<file path="config.mk">
export PLATFORM = ihp-sg13g2
export DESIGN_NAME = g07_slave_responder_flat
export DESIGN_NICKNAME = d
export VERILOG_FILES = /design/src/rtl/g07_bus_pkg.sv /design/src/rtl/g07_slave_responder_if.sv /design/src/rtl/g07_slave_mem.sv /design/src/rtl/g07_slave_responder.sv /design/src/flat_wrapper.sv
export SDC_FILE = /design/constraint.sdc
export NUM_CORES = 1
export LEC_CHECK = 0
export ABC_AREA = 1
export BUFFER_PORTS_ARGS = -buffer_cell sg13g2_buf_2
export CAP_MARGIN = 20
export CORE_UTILIZATION = 64
export CTS_CLUSTER_SIZE = 6
export DETAILED_ROUTE_END_ITERATION = 6
export PLACE_DENSITY = 0.94
export SYNTH_ARGS = -nofsm -noshare
export SYNTH_HDL_FRONTEND = slang
export SYNTH_SLANG_ARGS = --single-unit
export TNS_END_PERCENT = 10
</file>
<file path="constraint.sdc">
create_clock -name sysClk -period 3.7 [get_ports sysClk]
set_input_delay 0.37 -clock sysClk [delete_from_list [all_inputs] [get_ports sysClk]]
set_output_delay 0.37 -clock sysClk [all_outputs]
set_load 0.01 [all_outputs]
</file>
<file path="src/rtl/g07_bus_pkg.sv">
// Shared types and slave address map for the g07 shared bus.
// Each slave slot owns a 13-word window; slots are spaced 16 addresses apart.
package g07_bus_pkg;

    localparam int BUS_ADDR_W   = 64;
    localparam int BUS_DATA_W   = 32;
    localparam int NUM_SLOTS    = 15;
    localparam int DEFAULT_SLOT = 7;
    localparam int CNT_W        = 4;
    localparam int MAX_WAIT     = 15;

    typedef logic [BUS_ADDR_W-1:0] addr_t;
    typedef logic [BUS_DATA_W-1:0] data_t;

    typedef enum logic [1:0] {
        IDLE   = 2'd0,
        ACCESS = 2'd1,
        DONE   = 2'd2,
        HOLD   = 2'd3
    } resp_state_t;

    // Inclusive [base : limit] window for each slot.
    localparam addr_t SLOT_BASE [NUM_SLOTS] = '{
        64'hFFFE75C7, 64'hFFFE75D7, 64'hFFFE75E7, 64'hFFFE75F7, 64'hFFFE7607,
        64'hFFFE7617, 64'hFFFE7627, 64'hFFFE7637, 64'hFFFE7647, 64'hFFFE7657,
        64'hFFFE7667, 64'hFFFE7677, 64'hFFFE7687, 64'hFFFE7697, 64'hFFFE76A7
    };

    localparam addr_t SLOT_LIMIT [NUM_SLOTS] = '{
        64'hFFFE75D3, 64'hFFFE75E3, 64'hFFFE75F3, 64'hFFFE7603, 64'hFFFE7613,
        64'hFFFE7623, 64'hFFFE7633, 64'hFFFE7643, 64'hFFFE7653, 64'hFFFE7663,
        64'hFFFE7673, 64'hFFFE7683, 64'hFFFE7693, 64'hFFFE76A3, 64'hFFFE76B3
    };

    function automatic int idx_width(input int depth);
        return (depth > 1) ? $clog2(depth) : 1;
    endfunction

endpackage

</file>
<file path="src/rtl/g07_slave_responder_if.sv">
// Arbiter-to-slave port of the g07 bus: request side driven by the arbiter,
// completion side driven by the responder.
interface g07_slave_responder_if #(
    parameter int ADDR_W = 64,
    parameter int DATA_W = 32
);
    logic              en;
    logic [ADDR_W-1:0] addr;
    logic              rw;
    logic [DATA_W-1:0] wdata;
    logic [DATA_W-1:0] rdata;
    logic              Tdone;
    logic              err;
    logic              busy;

    modport master (
        output en, addr, rw, wdata,
        input  rdata, Tdone, err, busy
    );

    modport slave (
        input  en, addr, rw, wdata,
        output rdata, Tdone, err, busy
    );
endinterface

</file>
<file path="src/rtl/g07_slave_mem.sv">
// Single-port synchronous register file with a registered (1-cycle) read.
// Contents are intentionally not reset.
module g07_slave_mem
    import g07_bus_pkg::*;
#(
    parameter int DATA_W = 32,
    parameter int DEPTH  = 16,
    localparam int IDX_W = idx_width(DEPTH)
) (
    input  logic              clk,
    input  logic              we,
    input  logic [IDX_W-1:0]  idx,
    input  logic [DATA_W-1:0] wdata,
    output logic [DATA_W-1:0] rdata
);

    logic [DATA_W-1:0] mem [DEPTH];

    always_ff @(posedge clk) begin
        if (we) begin
            mem[idx] <= wdata;
        end
        rdata <= mem[idx];
    end

endmodule

</file>
<file path="src/rtl/g07_slave_responder.sv">
// g07 bus slave endpoint: claims one address window, inserts WAIT_CYC wait
// states, then pulses Tdone (with err for out-of-window accesses).
module g07_slave_responder
    import g07_bus_pkg::*;
#(
    parameter int                ADDR_W     = 64,
    parameter int                DATA_W     = 32,
    parameter logic [ADDR_W-1:0] BASE_ADDR  = SLOT_BASE[DEFAULT_SLOT][ADDR_W-1:0],
    parameter logic [ADDR_W-1:0] LIMIT_ADDR = SLOT_LIMIT[DEFAULT_SLOT][ADDR_W-1:0],
    parameter int                DEPTH      = 16,
    parameter int                WAIT_CYC   = 2
) (
    input  logic                  sysClk,
    input  logic                  Breset,
    g07_slave_responder_if.slave  bus
);

    localparam int IDX_W = idx_width(DEPTH);

    if (LIMIT_ADDR < BASE_ADDR) begin : g_bad_order
        $error("g07_slave_responder: LIMIT_ADDR is below BASE_ADDR");
    end
    if ((LIMIT_ADDR - BASE_ADDR) >= ADDR_W'(DEPTH)) begin : g_bad_window
        $error("g07_slave_responder: address window larger than DEPTH");
    end
    if ((WAIT_CYC < 0) || (WAIT_CYC > MAX_WAIT)) begin : g_bad_wait
        $error("g07_slave_responder: WAIT_CYC out of range 0..15");
    end

    resp_state_t       state_q, state_d;
    logic [CNT_W-1:0]  cnt_q, cnt_d;
    logic [ADDR_W-1:0] addr_q;
    logic              rw_q;
    logic [DATA_W-1:0] wdata_q;
    logic              tdone_q, tdone_d;
    logic              err_q, err_d;
    logic [DATA_W-1:0] rdata_q, rdata_d;
    logic              latch;
    logic              in_range;
    logic              mem_we;
    logic [IDX_W-1:0]  mem_idx;
    logic [DATA_W-1:0] mem_rdata;

    assign in_range = (addr_q >= BASE_ADDR) && (addr_q <= LIMIT_ADDR);

    // In IDLE the RAM is addressed straight from the bus so that even with
    // zero wait states the read data is ready by the ACCESS->DONE edge.
    assign mem_idx = (state_q == IDLE) ? IDX_W'(bus.addr - BASE_ADDR)
                                       : IDX_W'(addr_q - BASE_ADDR);

    g07_slave_mem #(
        .DATA_W (DATA_W),
        .DEPTH  (DEPTH)
    ) u_mem (
        .clk   (sysClk),
        .we    (mem_we),
        .idx   (mem_idx),
        .wdata (wdata_q),
        .rdata (mem_rdata)
    );

    always_ff @(posedge sysClk or negedge Breset) begin
        if (!Breset) begin
            state_q <= IDLE;
            cnt_q   <= '0;
        end else begin
            state_q <= state_d;
            cnt_q   <= cnt_d;
        end
    end

    always_comb begin
        state_d = state_q;
        cnt_d   = cnt_q;
        tdone_d = 1'b0;
        err_d   = 1'b0;
        rdata_d = rdata_q;
        latch   = 1'b0;
        mem_we  = 1'b0;
        case (state_q)
            IDLE: begin
                if (bus.en) begin
                    latch   = 1'b1;
                    cnt_d   = CNT_W'(WAIT_CYC);
                    state_d = ACCESS;
                end
            end
            ACCESS: begin
                if (!bus.en) begin
                    cnt_d   = '0;
                    state_d = IDLE;
                end else if (cnt_q != '0) begin
                    cnt_d = cnt_q - 1'b1;
                end else begin
                    state_d = DONE;
                    tdone_d = 1'b1;
                    err_d   = !in_range;
                    if (in_range) begin
                        mem_we = rw_q;
                        if (!rw_q) begin
                            rdata_d = mem_rdata;
                        end
                    end else if (!rw_q) begin
                        rdata_d = '1;
                    end
                end
            end
            DONE: begin
                state_d = HOLD;
            end
            HOLD: begin
                // Wait for the arbiter to drop en so one grant is one transaction.
                if (!bus.en) begin
                    state_d = IDLE;
                end
            end
            default: begin
                state_d = IDLE;
            end
        endcase
    end

    always_ff @(posedge sysClk or negedge Breset) begin
        if (!Breset) begin
            tdone_q <= 1'b0;
            err_q   <= 1'b0;
            rdata_q <= '0;
            addr_q  <= '0;
            rw_q    <= 1'b0;
            wdata_q <= '0;
        end else begin
            tdone_q <= tdone_d;
            err_q   <= err_d;
            rdata_q <= rdata_d;
            if (latch) begin
                addr_q  <= bus.addr;
                rw_q    <= bus.rw;
                wdata_q <= bus.wdata;
            end
        end
    end

    assign bus.Tdone = tdone_q;
    assign bus.err   = err_q;
    assign bus.rdata = rdata_q;
    assign bus.busy  = (state_q != IDLE);

endmodule
</file>
<file path="src/flat_wrapper.sv">
// flat-port wrapper written by rule: the top's interface ports become plain ports
module g07_slave_responder_flat import g07_bus_pkg::*;
#(
    parameter int                ADDR_W     = 64,
    parameter int                DATA_W     = 32,
    parameter logic [ADDR_W-1:0] BASE_ADDR  = SLOT_BASE[DEFAULT_SLOT][ADDR_W-1:0],
    parameter logic [ADDR_W-1:0] LIMIT_ADDR = SLOT_LIMIT[DEFAULT_SLOT][ADDR_W-1:0],
    parameter int                DEPTH      = 16,
    parameter int                WAIT_CYC   = 2
)
  (sysClk, Breset, bus_en, bus_addr, bus_rw, bus_wdata, bus_rdata, bus_Tdone, bus_err, bus_busy);
  g07_slave_responder_if #(.ADDR_W(ADDR_W), .DATA_W(DATA_W)) bus_i ();
  input  logic sysClk;
  input  logic Breset;
  input wire logic [$bits(bus_i.en)-1:0] bus_en;
  input wire logic [$bits(bus_i.addr)-1:0] bus_addr;
  input wire logic [$bits(bus_i.rw)-1:0] bus_rw;
  input wire logic [$bits(bus_i.wdata)-1:0] bus_wdata;
  output wire logic [$bits(bus_i.rdata)-1:0] bus_rdata;
  output wire logic [$bits(bus_i.Tdone)-1:0] bus_Tdone;
  output wire logic [$bits(bus_i.err)-1:0] bus_err;
  output wire logic [$bits(bus_i.busy)-1:0] bus_busy;
  assign bus_i.en = bus_en;
  assign bus_i.addr = bus_addr;
  assign bus_i.rw = bus_rw;
  assign bus_i.wdata = bus_wdata;
  assign bus_rdata = bus_i.rdata;
  assign bus_Tdone = bus_i.Tdone;
  assign bus_err = bus_i.err;
  assign bus_busy = bus_i.busy;
  g07_slave_responder #(.ADDR_W(ADDR_W), .DATA_W(DATA_W), .BASE_ADDR(BASE_ADDR), .LIMIT_ADDR(LIMIT_ADDR), .DEPTH(DEPTH), .WAIT_CYC(WAIT_CYC)) u_core (.sysClk(sysClk), .Breset(Breset), .bus(bus_i));
endmodule
</file>
<file path="ihp-sg13g2_excerpts/config.mk">
# Excerpt of ihp-sg13g2/config.mk
# The design's config.mk overrides what is set with ?=.
export DONT_USE_CELLS += \
sg13g2_lgcp_1 \
sg13g2_sighold \
sg13g2_slgcp_1 \
sg13g2_dfrbp_2
export CORE_MARGIN ?= 17.5
export PLACE_DENSITY ?= 0.65
export MIN_ROUTING_LAYER    ?= Metal2
export MAX_ROUTING_LAYER    ?= Metal5
</file>
<file path="ihp-sg13g2_excerpts/tech.lef">
# Excerpt of ihp-sg13g2/lef/sg13g2_tech.lef
LAYER Metal1
  TYPE ROUTING ;
  DIRECTION HORIZONTAL ;
  PITCH 0.42 ;
  WIDTH 0.16 ;
END Metal1
LAYER Metal2
  TYPE ROUTING ;
  DIRECTION VERTICAL ;
  PITCH 0.48 ;
  WIDTH 0.20 ;
END Metal2
LAYER Metal3
  TYPE ROUTING ;
  DIRECTION HORIZONTAL ;
  PITCH 0.42 ;
  WIDTH 0.20 ;
END Metal3
LAYER Metal4
  TYPE ROUTING ;
  DIRECTION VERTICAL ;
  PITCH 0.48 ;
  WIDTH 0.20 ;
END Metal4
LAYER Metal5
  TYPE ROUTING ;
  DIRECTION HORIZONTAL ;
  PITCH 0.42 ;
  WIDTH 0.20 ;
END Metal5
# Excerpt of ihp-sg13g2/lef/sg13g2_stdcell.lef
SITE CoreSite
  CLASS CORE ;
  SIZE 0.48 BY 3.78 ;
END CoreSite
</file>
<file path="ihp-sg13g2_excerpts/setRC.tcl">
# Excerpt of ihp-sg13g2/setRC.tcl
# Resistance in kohm and capacitance in pF, per um of wire. Final timing uses extracted values instead.
set_layer_rc -layer Metal2 -resistance 2.53519E-03 -capacitance 1.69121E-04
set_layer_rc -layer Metal3 -resistance 1.54329E-03 -capacitance 1.82832E-04
set_layer_rc -layer Metal4 -resistance 6.31424E-04 -capacitance 1.66454E-04
set_layer_rc -layer Metal5 -resistance 6.84051E-04 -capacitance 8.57431E-05
set_wire_rc -signal -resistance 2.07259E-03 -capacitance 1.73072E-04
set_wire_rc -clock -resistance 2.48603E-03 -capacitance 1.44812E-04
</file>
<file path="ihp-sg13g2_excerpts/cells.lib">
/* Parts of the Liberty data used for synthesis and timing (excerpt, values as in the source). It
   holds, for a selection of cell families, the type with the most total area after synthesis of the
   first run. It also covers part of the worst setup path after layout of the first run. Delay
   tables are given for some arcs of that path. Everything else is left out. */
/* ihp-sg13g2/lib/sg13g2_stdcell_typ_1p20V_25C.lib */
library (sg13g2_stdcell_typ_1p20V_25C) {
  delay_model : table_lookup;
  capacitive_load_unit (1,pf);
  leakage_power_unit : "1pW";
  time_unit : "1ns";
  voltage_unit : "1V";
  nom_temperature : 25;
  nom_voltage : 1.2;
  operating_conditions (sg13g2_stdcell_typ_1p20V_25C) {
    process : 1;
    temperature : 25;
    voltage : 1.2;
  }
  lu_table_template (TIMING_DELAY_7x7ds1) {
    variable_1 : input_net_transition;
    variable_2 : total_output_net_capacitance;
  }
  cell (sg13g2_a22oi_1) {
    area : 10.8486;
    cell_leakage_power : 138.865;
    pin (Y) {
      direction : "output";
      function : "!((A1*A2)+(B1*B2))";
      max_capacitance : 0.3;
    }
    pin (A1) {
      direction : "input";
      capacitance : 0.00310361;
    }
    pin (A2) {
      direction : "input";
      capacitance : 0.00309569;
    }
    pin (B1) {
      direction : "input";
      capacitance : 0.00303787;
    }
    pin (B2) {
      direction : "input";
      capacitance : 0.00301539;
    }
  }
  cell (sg13g2_dfrbpq_1) {
    area : 48.9888;
    cell_leakage_power : 510.516;
    pin (Q) {
      direction : "output";
      function : "IQ";
      max_capacitance : 0.3;
    }
    pin (CLK) {
      direction : "input";
      capacitance : 0.00276968;
    }
    pin (D) {
      direction : "input";
      capacitance : 0.00141962;
    }
    pin (RESET_B) {
      direction : "input";
      capacitance : 0.00508666;
    }
    ff (IQ,IQN) {
      clear : "RESET_B'";
      clocked_on : "CLK";
      next_state : "D";
    }
  }
  cell (sg13g2_inv_4) {
    area : 10.8864;
    pin (Y) {
      direction : "output";
      function : "!(A)";
      max_capacitance : 1.2;
      timing () {
        related_pin : "A";
        timing_sense : negative_unate;
        timing_type : combinational;
        cell_rise (TIMING_DELAY_7x7ds1) {
          index_1 ("0.0186, 0.0966, 0.174, 0.3294, 0.6408, 1.263, 2.5074");
          index_2 ("0.001, 0.0936, 0.156, 0.2592, 0.432, 0.72, 1.2");
          values ( \
            "0.01671, 0.0844096, 0.127816, 0.19952, 0.319393, 0.519524, 0.852236", \
            "0.031066, 0.126824, 0.17191, 0.243966, 0.363921, 0.563875, 0.897199", \
            "0.0379709, 0.16034, 0.210845, 0.285806, 0.406411, 0.6062, 0.939507", \
            "0.0459545, 0.212193, 0.275806, 0.363018, 0.491678, 0.694287, 1.02737", \
            "0.0547583, 0.287164, 0.373185, 0.487323, 0.642389, 0.864387, 1.20605", \
            "0.0626853, 0.384039, 0.507319, 0.662527, 0.868879, 1.14411, 1.53181", \
            "0.0663318, 0.503964, 0.678712, 0.903827, 1.19042, 1.56368, 2.05668" \
          );
        }
      }
    }
    pin (A) {
      direction : "input";
      capacitance : 0.0112211;
    }
  }
  cell (sg13g2_nand2_1) {
    area : 7.2576;
    cell_leakage_power : 81.2456;
    pin (Y) {
      direction : "output";
      function : "!(A*B)";
      max_capacitance : 0.3;
    }
    pin (A) {
      direction : "input";
      capacitance : 0.00288593;
    }
    pin (B) {
      direction : "input";
      capacitance : 0.00297812;
    }
  }
  cell (sg13g2_nand2_2) {
    area : 10.8864;
    pin (Y) {
      direction : "output";
      function : "!(A*B)";
      max_capacitance : 0.6;
      timing () {
        related_pin : "A";
        timing_sense : negative_unate;
        timing_type : combinational;
        cell_fall (TIMING_DELAY_7x7ds1) {
          index_1 ("0.0186, 0.0966, 0.174, 0.3294, 0.6408, 1.263, 2.5074");
          index_2 ("0.001, 0.0468, 0.078, 0.1296, 0.216, 0.36, 0.6");
          values ( \
            "0.027759, 0.128487, 0.194985, 0.3049, 0.488909, 0.795165, 1.30555", \
            "0.0486642, 0.169885, 0.237191, 0.347275, 0.531201, 0.837848, 1.34838", \
            "0.0604594, 0.205843, 0.277278, 0.388975, 0.572965, 0.879277, 1.39052", \
            "0.0763355, 0.262417, 0.345925, 0.467489, 0.655471, 0.962134, 1.4726", \
            "0.099341, 0.346731, 0.452737, 0.598365, 0.809961, 1.12933, 1.64114", \
            "0.131764, 0.467953, 0.607116, 0.796369, 1.05556, 1.42464, 1.97195", \
            "0.178595, 0.631576, 0.82412, 1.07624, 1.41814, 1.88283, 2.53313" \
          );
        }
      }
    }
    pin (A) {
      direction : "input";
      capacitance : 0.00559162;
    }
    pin (B) {
      direction : "input";
      capacitance : 0.00571313;
    }
  }
  cell (sg13g2_nor2_1) {
    area : 7.2576;
    cell_leakage_power : 82.9235;
    pin (Y) {
      direction : "output";
      function : "!(A+B)";
      max_capacitance : 0.3;
    }
    pin (A) {
      direction : "input";
      capacitance : 0.00304068;
    }
    pin (B) {
      direction : "input";
      capacitance : 0.00291906;
    }
  }
  cell (sg13g2_o21ai_1) {
    area : 9.072;
    cell_leakage_power : 126.64;
    pin (Y) {
      direction : "output";
      function : "!((A1+A2)*B1)";
      max_capacitance : 0.3;
    }
    pin (A1) {
      direction : "input";
      capacitance : 0.00337155;
    }
    pin (A2) {
      direction : "input";
      capacitance : 0.0033406;
    }
    pin (B1) {
      direction : "input";
      capacitance : 0.00320963;
    }
  }
}
</file>
Word-level counts from Yosys, hierarchy flattened
Memory sizes are Yosys's and may differ from the RTL's. A register that Yosys moved wholly into a read port is not among the register bits. Cells that the tools add are included.

Bits in read-only memories: 0. Output and inout bits: 35. Memories: 1. Latch bits: 0. Bits in writable memories: 512. Bits of input ports: 100. Bits in registers: 137.

Div/mod/pow operators: 0. Multipliers: 0. Add/subtract/negate cells: 3. Shifts and indexed selects: 0. Bitwise logic cells: 2. $lt $le $gt $ge: 2. Reduce and logical (&&, ||, !) cells: 9. Multiplexer cells: 27. Eq/ne operators: 7.

Memories: u_core.u_mem.mem (depth 16, width 32, read ports 1, clocked after memory_dff 1, wr ports 1, line g07_slave_mem.sv:17) `logic [DATA_W-1:0] mem [DEPTH];`.

Operator list (count): 32-bit 2-to-1 mux (3); 64-bit by 32-bit greater-or-equal comparator with 1-bit output (second input constant) (1); 64-bit by 32-bit <= comparator with 1-bit output (second input constant) (1); 4-bit 2-to-1 mux (4); 1-bit 2-to-1 mux (14); 2-bit 2-to-1 mux (4); 2-bit case mux with 4 select lines (1); 4-bit case mux with 2 select lines (1); 4-bit by 3-bit subtractor with 4-bit output (second input constant) (2); 3-bit AND reduction (2); 2-bit == test (second input constant) (2); 2-bit != test (second input constant) (2); 4-bit AND reduction (1); 2-bit nonzero test (2); 4-bit nonzero test (1); 4-bit by 1-bit subtractor with 4-bit output (second input constant) (1); 3-bit by 2-bit != test with 1-bit output (second input constant) (1); 3-bit != test (second input constant) (1); 2-bit by 1-bit == test with 1-bit output (second input constant) (1); 2-bit logical NOT (1); 1-bit inverter (2); 1-bit logical AND (1); 1-bit logical NOT (1).

Longest topological paths before layout
Gate-level depths: netlist of the first run.

Word-level depth: 8. Depth in mapped cells: 17. Depth with buffers taken out: 13.

By module
From an unflattened synthesis of the first run, not the netlist that was laid out.

Cells, all modules: 3555. Area total of the unflattened synthesis: 59403.5 µm².

By module, submodules not included: g07_slave_mem (cells an instance 3004, area an instance 47996.3 µm², seq. area each 26649.9 µm², times used 1); g07_slave_responder (cells an instance 551, area an instance 11407.1 µm², seq. area each 6711.5 µm², times used 1).

Worst setup path after synthesis of the first run
No wires, ideal clock.

Kind: in2reg. Start point: input bus_en. End point: memory u_core.u_mem.mem[4][10]. Setup slack: 2.192 ns. Setup time: 0.128 ns. Data required time: 3.572 ns. Stages: 14. Buffers on the path: 4. Arrival: 1.380 ns. Cells stage by stage: buf_2 inv_1 nor2_2 inv_2 nor2_2 inv_2 nor2_2 inv_1 nor3_2 buf_8 nand2_1 buf_4 buf_8 o21ai_1.

Word-level cells in the longest chain between the ends: 4.

RTL lines: from (decl) (line flat_wrapper.sv:15) `input wire logic [$bits(bus_i.en)-1:0] bus_en;`; 1-bit 2-to-1 mux (line g07_slave_responder.sv:89) `if (!bus.en) begin`; 1-bit 2-to-1 mux (line g07_slave_responder.sv:80) `case (state_q)`; 1-bit 2-to-1 mux (line g07_slave_mem.sv:20) `if (we) begin`; 1-bit 2-to-1 mux (not written as such) (line g07_slave_mem.sv:21) `mem[idx] <= wdata;`; to (decl) (line g07_slave_mem.sv:17).

No other way between the ends.

Final worst setup path of the first run
Start point: register u_core.state_q[1]. End point: memory u_core.u_mem.mem[7][6].

Word-level cells in the longest chain between the ends: 4. Elaborated cells on any way between the ends: 6. Classes of those cells: 1 x eq/ne; 4 x mux; 1 x reduce/logical.

RTL lines: from (decl) (line g07_slave_responder.sv:30) `resp_state_t state_q, state_d;`; from (signal assigned) (line g07_slave_responder.sv:67) `state_q <= state_d;`; 2-bit by 1-bit == test with 1-bit output (line g07_slave_responder.sv:80); 1-bit 2-to-1 mux (line g07_slave_responder.sv:80); 1-bit 2-to-1 mux (line g07_slave_mem.sv:20); 1-bit 2-to-1 mux (not written as such) (line g07_slave_mem.sv:21).

Several ways; a longest one is shown, not always the timed one.

Cells and area after synthesis of the first run, for the excerpt's cell types
Cells by type: dfrbpq_1 (count 585, area 28658.4 µm²); nand2_1 (count 786, area 5704.5 µm²); a22oi_1 (count 187, area 2028.7 µm²); o21ai_1 (count 189, area 1714.6 µm²); nor2_1 (count 228, area 1654.7 µm²); nand2_2 (count 9, area 98.0 µm²); inv_4 (count 2, area 21.8 µm²); types not in the excerpt (20) (count 967, area 9151.8 µm²); all cells (count 2953, area 49032.5 µm²).

Worst setup path after layout of the first run, arc by arc
Extracted parasitics: loads include the wires, and delays are computed at the effective capacitance, not at the whole load.

Kind: reg2reg. Clock arrival at the launching flip-flop: 0.4275 ns.

Arc by arc: dfrbpq_1 (timing arc CLK->Q, edge in and out rise->rise, input wire delay 0.0000 ns, input slew 0.0235 ns, output load 0.0334 pF, cell delay 0.2515 ns, arrival at the output 0.6790 ns); nor2_1 (timing arc A->Y, edge in and out rise->fall, input wire delay 0.0005 ns, input slew 0.1408 ns, output load 0.0263 pF, cell delay 0.1509 ns, arrival at the output 0.8304 ns); buf_1 (timing arc A->X, edge in and out fall->fall, input wire delay 0.0003 ns, input slew 0.1095 ns, output load 0.0239 pF, cell delay 0.1466 ns, arrival at the output 0.9773 ns); nand2_1 (timing arc A->Y, edge in and out fall->rise, input wire delay 0.0001 ns, input slew 0.0806 ns, output load 0.0067 pF, cell delay 0.0601 ns, arrival at the output 1.0375 ns); nand2_2 (timing arc B->Y, edge in and out rise->fall, input wire delay 0.0001 ns, input slew 0.0473 ns, output load 0.0395 pF, cell delay 0.1296 ns, arrival at the output 1.1671 ns); nor2_2 (timing arc B->Y, edge in and out fall->rise, input wire delay 0.0008 ns, input slew 0.1296 ns, output load 0.0370 pF, cell delay 0.1871 ns, arrival at the output 1.3551 ns); buf_1 (timing arc A->X, edge in and out rise->rise, input wire delay 0.0005 ns, input slew 0.1745 ns, output load 0.0415 pF, cell delay 0.2212 ns, arrival at the output 1.5769 ns); nand2_2 (timing arc A->Y, edge in and out rise->fall, input wire delay 0.0001 ns, input slew 0.1746 ns, output load 0.0218 pF, cell delay 0.1263 ns, arrival at the output 1.7033 ns); nand2_2 (timing arc B->Y, edge in and out fall->rise, input wire delay 0.0004 ns, input slew 0.1329 ns, output load 0.0243 pF, cell delay 0.1028 ns, arrival at the output 1.8065 ns); nand2_2 (timing arc A->Y, edge in and out rise->fall, input wire delay 0.0004 ns, input slew 0.0796 ns, output load 0.0256 pF, cell delay 0.1065 ns, arrival at the output 1.9134 ns); inv_4 (timing arc A->Y, edge in and out fall->rise, input wire delay 0.0004 ns, input slew 0.1050 ns, output load 0.0423 pF, cell delay 0.0752 ns, arrival at the output 1.9890 ns); buf_1 (timing arc A->X, edge in and out rise->rise, input wire delay 0.0007 ns, input slew 0.0638 ns, output load 0.0382 pF, cell delay 0.1758 ns, arrival at the output 2.1655 ns); nand3_1 (timing arc C->Y, edge in and out rise->fall, input wire delay 0.0004 ns, input slew 0.1608 ns, output load 0.0578 pF, cell delay 0.4509 ns, arrival at the output 2.6169 ns); buf_1 (timing arc A->X, edge in and out fall->fall, input wire delay 0.0010 ns, input slew 0.5279 ns, output load 0.0591 pF, cell delay 0.3006 ns, arrival at the output 2.9185 ns); buf_1 (timing arc A->X, edge in and out fall->fall, input wire delay 0.0012 ns, input slew 0.1898 ns, output load 0.0566 pF, cell delay 0.2401 ns, arrival at the output 3.1598 ns); nand2_1 (timing arc A->Y, edge in and out fall->rise, input wire delay 0.0014 ns, input slew 0.1801 ns, output load 0.0061 pF, cell delay 0.0798 ns, arrival at the output 3.2410 ns); nand2_1 (timing arc A->Y, edge in and out rise->fall, input wire delay 0.0001 ns, input slew 0.0621 ns, output load 0.0053 pF, cell delay 0.0627 ns, arrival at the output 3.3037 ns).

Arrival: 3.3038 ns. Data required time: 4.0007 ns. Setup slack: 0.6970 ns.

==> results of run 1 <==
worst min-delay path by stage:
stage                                 start                      end  slack [ns]  cells after the start
CTS                           bus_wdata[21]       u_core.wdata_q[21]        0.08                      3
detailed placement  u_core.u_mem.mem[11][2]  u_core.u_mem.mem[11][2]        0.28                      2
floorplan                   u_core.cnt_q[3]          u_core.cnt_q[3]        0.26                      2
global placement    u_core.u_mem.mem[5][19]  u_core.u_mem.mem[5][19]        0.27                      2
finish                        bus_wdata[21]       u_core.wdata_q[21]        0.10                      3
global route                  bus_wdata[21]       u_core.wdata_q[21]        0.03                      3
cells by family after synthesis:
| family | count (synthesis) | share of synthesized area [%] |
|---|---|---|
| multiplexers | 43 | 1.59 |
| AND/OR/NAND/NOR | 1319 | 20.8 |
| other | 1 | 0.0148 |
| AO/OA/AOI/OAI | 572 | 11.3 |
| flip-flops | 585 | 58.4 |
| buffers and inverters | 433 | 7.87 |
sequential cells by signal (all words and copies together) (netlist names):
name,cells
u_core.addr_q,64
u_core.cnt_q,4
u_core.u_mem.rdata,32
u_core.bus.Tdone,1
u_core.state_q,2
u_core.u_mem.mem,416
u_core.wdata_q,32
u_core.rw_q,1
u_core.bus.rdata,32
u_core.bus.err,1
area by class of cell:
cell class	count	area (µm²)
tie cells	448	3250
flip-flops and latches	585	28700
inverters	194	1080
multi-input cells	1934	16500
clock buffers	130	5850
fillers	2261	16300
repair buffers	454	3540
stage by stage:
step	util, %	cell area [µm²]	setup WS, ns	hold WS [ns]
2_1_floorplan	-	52300	2.19	0.262
3_3_place_gp	70.5	53000	1.21	0.274
3_5_place_dp	70.5	53000	1.05	0.279
4_1_cts	78.3	58900	0.852	0.0786
5_1_grt	78.3	58900	0.582	0.0264
6_report	78.3	58900	0.697	0.104
critical path: cells and delay by family (launching register included):
kind / cells / cell delay (ns)
buffers and inverters: 6 / 1.17
flip-flops: 1 / 0.25
AND/OR/NAND/NOR: 10 / 1.46
metal layers:
| layer | vias to the layer above | GRT usage [%] |
|---|---|---|
| Metal5 | - | 0.186 |
| Metal2 | 12700 | 46.4 |
| Metal3 | 3181 | 24.3 |
| Metal4 | 152 | 4.79 |
| Metal1 | 11300 | - |
Yosys cell counts:
master	instances	area [µm²]
inv_4	2	21.8
nor2_1	228	1650
a21oi_1	194	1760
buf_1	83	602
nand2_1	786	5700
a22oi_1	187	2030
a21o_1	1	12.7
dfrbpq_1	585	28700
o21ai_1	189	1710
nand2b_2	1	14.5
nor2_2	8	87.1
buf_8	25	590
nand4_1	3	32.7
nor2b_1	47	426
nand3b_1	6	76.2
inv_2	5	36.3
nand2_2	9	98.0
nand2b_1	8	72.6
nor3_1	7	63.5
nor3_2	1	16.3
buf_2	57	517
buf_4	74	1070
nand3_1	215	1950
mux2_1	43	780
tiehi	1	7.26
a21oi_2	1	14.5
inv_1	187	1020
power by group through the flow:
| stage | logic (W) | registers (W) | clock network [W] |
|---|---|---|---|
| after floorplan | 0.00271 | 0.00946 | 0 |
| after global placement | 0.00372 | 0.00954 | 0 |
| after detailed placement | 0.00382 | 0.00956 | 0 |
| after CTS | 0.00415 | 0.00957 | 0.00725 |
| after global routing | 0.00460 | 0.00961 | 0.00749 |
| final | 0.00439 | 0.00958 | 0.00733 |
==> flow_metrics.py, run 1 <==
metrics = {
    "status": {
        "outcome": "complete, but fails checks",
        "violations": "max-fanout violations",
    },
    "clock_network": {
        "cts_hold_buffers": 0,
        "cts-buffers-inserted": 115,
        "clk_pin_slew_ns": 0.02,
        "cts.sinks": 585,
        "clkLatencyLatePin_ns": 0.44,
        "post_cts_resized": 0,
        "clockBufferDepth": 3,
        "clock-root-buffer": "buf_8",
        "cts_tree": "built",
        "postCtsSetupBuffers": 0,
        "htreeDepth": 4,
    },
    "power_and_ir_drop": {
        "p_per_area_nw_per_um2": 362,
        "total_power_w": 0.0213,
        "swShare_pct": 27.9,
        "switching_power_w": 0.00595,
        "power_frac_comb_pct": 20.6,
        "power_frac_seq_pct": 45.0,
        "power.share.clock_pct": 34.4,
        "intPower_w": 0.0153,
        "ir_drop_uv": 13900,
        "p_leak_nw": 1590,
    },
    "global_routing": {
        "grt_max_degree": 17,
        "grt_pass1_wl_mm": 206,
        "grt_use_total_pct": 18.2,
        "antenna_found_initial": 0,
        "grt-ovfl-total": 0,
        "grt_pass1_vias": 25400,
    },
    "worst_setup_path": {
        "crit_start": "u_core.state_q[1]",
        "critical_path.most_common_cell": "buf_1",
        "timing.rr.start": "u_core.state_q[1]",
        "r2r-end": "u_core.u_mem.mem[7][6]",
        "reg2reg_depth": 16,
        "cp_max_fo": 8,
        "slowest_delay_ns": 0.45,
        "critical_path_class": "register to register",
        "worst_setup_path_end_kind": "register",
        "critPathRequiredTime_ns": 4.00,
        "slowest_stage": "nand3_1",
        "critical_path.cell_chain": "nor2_1 -> buf_1 -> nand2_1 -> nand2_2 -> nor2_2 -> buf_1 -> nand2_2 -> nand2_2 -> nand2_2 -> inv_4 -> buf_1 -> nand3_1 -> buf_1 -> buf_1 -> nand2_1 -> nand2_1",
        "endpoint": "u_core.u_mem.mem[7][6]",
        "arrival_ns": 3.30,
        "cp-start-kind": "register",
        "rrSetupSlack_ns": 0.70,
    },
    "timing": {
        "hold_viol": 0,
        "setup_viol": 0,
        "fanout_violations": 1,
        "slew_violations": 0,
        "finalCriticalPeriod_ns": 3.00,
        "finalClockSkew_ns": 0.0223,
        "relSlewSlack_pct": 78.9,
        "rsz0062_at_grt": "false",
        "fmax_mhz": 333,
        "setup_tns_ns": 0,
        "worst_pin_slew_ns": 0.528,
        "fin_crit_sh_pct": 81.2,
    },
    "routing": {
        "finalWirelength_mm": 139,
        "dr.pass1.iters": 5,
        "drt_iter0_markers": 3581,
        "viasPerCell": 7.31,
        "via_count": 27400,
        "wirelength_metal2_mm": 60.6,
        "routedWlPerCell_um": 37.1,
        "wl_metal4_mm": 24.2,
        "antenna_left": 0,
        "top_layer_used": "Metal5",
        "metal3_length_mm": 53.0,
        "drc": 0,
    },
    "floorplan": {
        "num_io_pins": 135,
        "core.rowCount": 72,
        "die_x_um": 312,
        "die_area_um2": 97200,
        "die_h_um": 312,
        "initial_core_util_pct": 65.2,
        "n_tap_cell": 0,
        "core_area_um2": 75200,
    },
    "yosys": {
        "seq_area_frac_synth_pct": 58.4,
        "ys_types": 27,
        "ys_seq_elements": 585,
        "synthCells": 2953,
        "syn_area_per_cell_um2": 16.6,
        "syn-cell-area_um2": 49000,
        "yosys_warnings": 3,
    },
    "layout": {
        "final_common_cell": "nand2_1",
        "syn_to_final_growth_pct": 20.1,
        "layout.cells.non_filler": 3745,
        "layout-drive-gt1-share_pct": 7.85,
        "layout_common_cells": "786 x nand2_1, 585 x dfrbpq_1, 448 x tiehi",
        "nets": 3832,
        "n_antenna_cell": 0,
    },
    "run": {
        "drv_cap": 0,
    },
    "placement": {
        "port_buffers": 134,
        "placed_cells": 3615,
        "globalplace.congestion": 0.481,
        "dp_hpwl_mm": 78.8,
    },
    "min_path": {
        "hold_path.class": "primary input to register",
    },
}
(Power assumes the default switching activity.)
==> run 2: changes to the inputs <==
Settings changed: ABC_AREA 1 to 0, CORE_UTILIZATION 64 to 59, PLACE_DENSITY 0.94 to 0.89.
Clock period 3.7 ns to 2.9 ns, I/O delays scaled along.
==> run 2 against run 1 <==
Compared with the run above: the run still ends with max-fanout violations unresolved; total power is 16% higher; synthesized cell count is 34% lower; first-iteration DRC count is 60% lower; clock-buffer cell count stayed put; sequential share of layout area is 2.5 points higher; register-to-register slack worse by 0.34 ns; worst hold slack better by 0.046 ns; via count is 34% lower; fmax is 18% higher; clock skew is 0.0095 ns lower; final area is 4.9% lower; largest cell class unchanged; highest routed layer unchanged.
==> flow_metrics.py, run 2 <==
metrics = {
    "status": {
        "outcome": "complete, but fails checks",
        "violations": "max-fanout violations",
    },
    "global_routing": {
        "top_usage_layer": "Metal2",
        "metal4_usage_pct": 1.08,
        "grt_pass1_vias": 18500,
        "grt_max_degree": 17,
        "antenna_found_initial": 0,
        "grtUsagemetal3_pct": 18.8,
        "metal2_usage_pct": 31.9,
        "grt-ovfl-total": 0,
        "grt_use_total_pct": 12.6,
        "grt_pass1_wl_mm": 146,
    },
    "floorplan": {
        "n_tap_cell": 0,
        "core.rowCount": 73,
        "die_h_um": 316,
        "core_area_um2": 77500,
        "initial_core_util_pct": 60.2,
        "num_io_pins": 135,
        "die_area_um2": 99900,
        "die_x_um": 316,
    },
    "placement": {
        "port_buffers": 134,
        "globalplace.congestion": 0.478,
        "dp_hpwl_mm": 65.8,
    },
    "power_and_ir_drop": {
        "total_power_w": 0.0247,
        "power_frac_comb_pct": 12.6,
        "p_leak_nw": 1870,
        "power_frac_seq_pct": 50.2,
        "intPower_w": 0.0192,
        "swShare_pct": 22.1,
        "ir_drop_uv": 9170,
        "switching_power_w": 0.00547,
        "power.share.clock_pct": 37.2,
        "p_per_area_nw_per_um2": 441,
    },
    "clock_network": {
        "cts-buffers-inserted": 115,
        "post_cts_resized": 0,
        "clock-root-buffer": "buf_16",
        "htreeDepth": 4,
        "cts_tree": "built",
        "cts_hold_buffers": 0,
        "cts.sinks": 585,
        "clk_pin_slew_ns": 0.02,
        "clockBufferDepth": 3,
        "clkLatencyLatePin_ns": 0.34,
        "postCtsSetupBuffers": 0,
    },
    "yosys": {
        "syn_area_per_cell_um2": 24.0,
        "yosys-top-cells-count": "585 x dfrbpq_1, 515 x mux2_1, 284 x a22oi_1",
        "synth_area_leaders": "dfrbpq_1 62%, mux2_1 20%, a22oi_1 6.6%",
        "seq_area_frac_synth_pct": 61.5,
        "yosysMostFrequentCell": "dfrbpq_1",
        "synthCells": 1940,
        "synth_top_area_share_pct": 61.5,
        "synth_area_leader_cell": "dfrbpq_1",
        "ys_seq_elements": 585,
        "synth_flop_cell": "dfrbpq_1",
        "syn-cell-area_um2": 46600,
        "yosys_warnings": 3,
        "ys_types": 34,
    },
    "routing": {
        "viasPerCell": 6.77,
        "metal3_length_mm": 41.2,
        "drc": 0,
        "via_count": 18100,
        "antenna_left": 0,
        "wl_metal4_mm": 6.92,
        "drt_iter0_markers": 1432,
        "dr.pass1.iters": 5,
        "wirelength_metal2_mm": 49.5,
        "finalWirelength_mm": 97.7,
        "routedWlPerCell_um": 36.5,
    },
    "layout": {
        "layout_common_cells": "585 x dfrbpq_1, 515 x mux2_1, 448 x tiehi",
        "multi_input_area_um2": 15000,
        "nets": 2765,
        "final_common_cell": "dfrbpq_1",
        "syn_to_final_growth_pct": 20.2,
        "n_antenna_cell": 0,
        "layout-drive-gt1-share_pct": 10.7,
        "reg_top3": "u_core.u_mem.mem x416, u_core.addr_q x64",
        "fillers": 2733,
        "largest-register": "u_core.u_mem.mem",
        "largest_reg_flops": 416,
        "ff_latch_area_um2": 28700,
    },
    "timing": {
        "finalClockSkew_ns": 0.0128,
        "fanout_violations": 1,
        "slew_violations": 0,
        "rsz0062_at_grt": "false",
        "hold_viol": 0,
        "setup_viol": 0,
        "fmax_mhz": 394,
        "finalCriticalPeriod_ns": 2.54,
        "fin_crit_sh_pct": 87.6,
        "worst_pin_slew_ns": 0.732,
        "setup_tns_ns": 0,
        "relSlewSlack_pct": 70.8,
    },
    "worst_setup_path": {
        "critical_path.cell_chain": "inv_1 -> nor4_1 -> nand4_1 -> nor3_2 -> nand3_1 -> buf_1 -> mux2_1",
        "crit_cells": 7,
        "crit_start": "u_core.addr_q[28]",
        "slowest_stage": "nand3_1",
        "cp_num_buf_inv": 2,
        "slowest_delay_ns": 0.65,
        "r2r-end": "u_core.u_mem.mem[4][7]",
        "cp_max_fo": 8,
        "critPathRequiredTime_ns": 3.11,
        "rrSetupSlack_ns": 0.36,
        "critical_path.top_delay_family": "simple AND/OR/NAND/NOR gates",
        "cp-start-kind": "register",
        "reg2reg_depth": 7,
        "arrival_ns": 2.75,
        "timing.rr.start": "u_core.addr_q[28]",
        "worst_setup_path_end_kind": "register",
        "endpoint": "u_core.u_mem.mem[4][7]",
        "critical_path_class": "register to register",
    },
    "run": {
        "drv_cap": 0,
    },
    "min_path": {
        "hold_path.class": "primary input to register",
        "worstHoldPathCells": 2,
    },
}
run 2: worst min-delay path by stage:
stage / start / to / slack, ns
finish: bus_wdata[26] / u_core.wdata_q[26] / 0.15
floorplan: u_core.cnt_q[3] / u_core.cnt_q[3] / 0.27
global route: bus_addr[12] / u_core.addr_q[12] / 0.08
CTS: bus_wdata[15] / u_core.wdata_q[15] / 0.09
detailed placement: u_core.bus.rdata[30] / u_core.bus.rdata[30] / 0.29
global placement: u_core.bus.rdata[18] / u_core.bus.rdata[18] / 0.29
run 2: through the flow:
step | utilization (%) | cells | setup WS (ns) | hold slack [ns] | cell area (µm²)
finish | 72.3 | 2678 | 0.359 | 0.150 | 56000
global route | 72.3 | 2678 | 0.268 | 0.0813 | 56000
CTS | 72.3 | 2678 | 0.412 | 0.0926 | 56000
detailed placement | 64.7 | 2548 | 0.625 | 0.293 | 50100
global placement | 64.7 | 2548 | 0.674 | 0.286 | 50100
floorplan | - | 2387 | 1.34 | 0.274 | 49900
run 2: routing by layer:
layer / vias to the layer above / part of all wire (%)
Metal5: - / 0.13
Metal1: 8454 / -
Metal4: 15 / 7.1
Metal3: 907 / 42
Metal2: 8750 / 51
run 2: power groups by stage:
stage	clock [W]	combinational [W]	sequential [W]
floorplan	0	0.00220	0.0120
global placement	0	0.00282	0.0124
finish	0.00920	0.00312	0.0124
detailed placement	0	0.00289	0.0124
CTS	0.00918	0.00301	0.0124
global route	0.00948	0.00332	0.0125
run 2: cell families (layout without fill, tap and decap cells):
group           count (synthesis)  in the layout  synth area share, %
other cells                     1            448               0.0156
compound gates                320            320                 7.43
mux                           515            515                 20.1
simple gates                  257            257                 4.52
flops                         585            585                 61.5
buf+inv                       260            551                 6.42
xor+xnor                        2              2               0.0623
run 2: area by class of cell:
class / count / share of cell area, %
flip-flops and latches: 585 / 51.2
repair buffers: 377 / 5.41
clock buffers: 130 / 10.5
inverters: 44 / 0.428
tie cells: 448 / 5.81
multi-input cells: 1094 / 26.7
run 2: worst reg2reg max path: cells and delay by family (launching register included):
family                 cells  stage delay [ns]
muxes                      1             0.21
DFF                        1             0.19
and+or+nand+nor            4             1.58
buffers and inverters      2             0.44
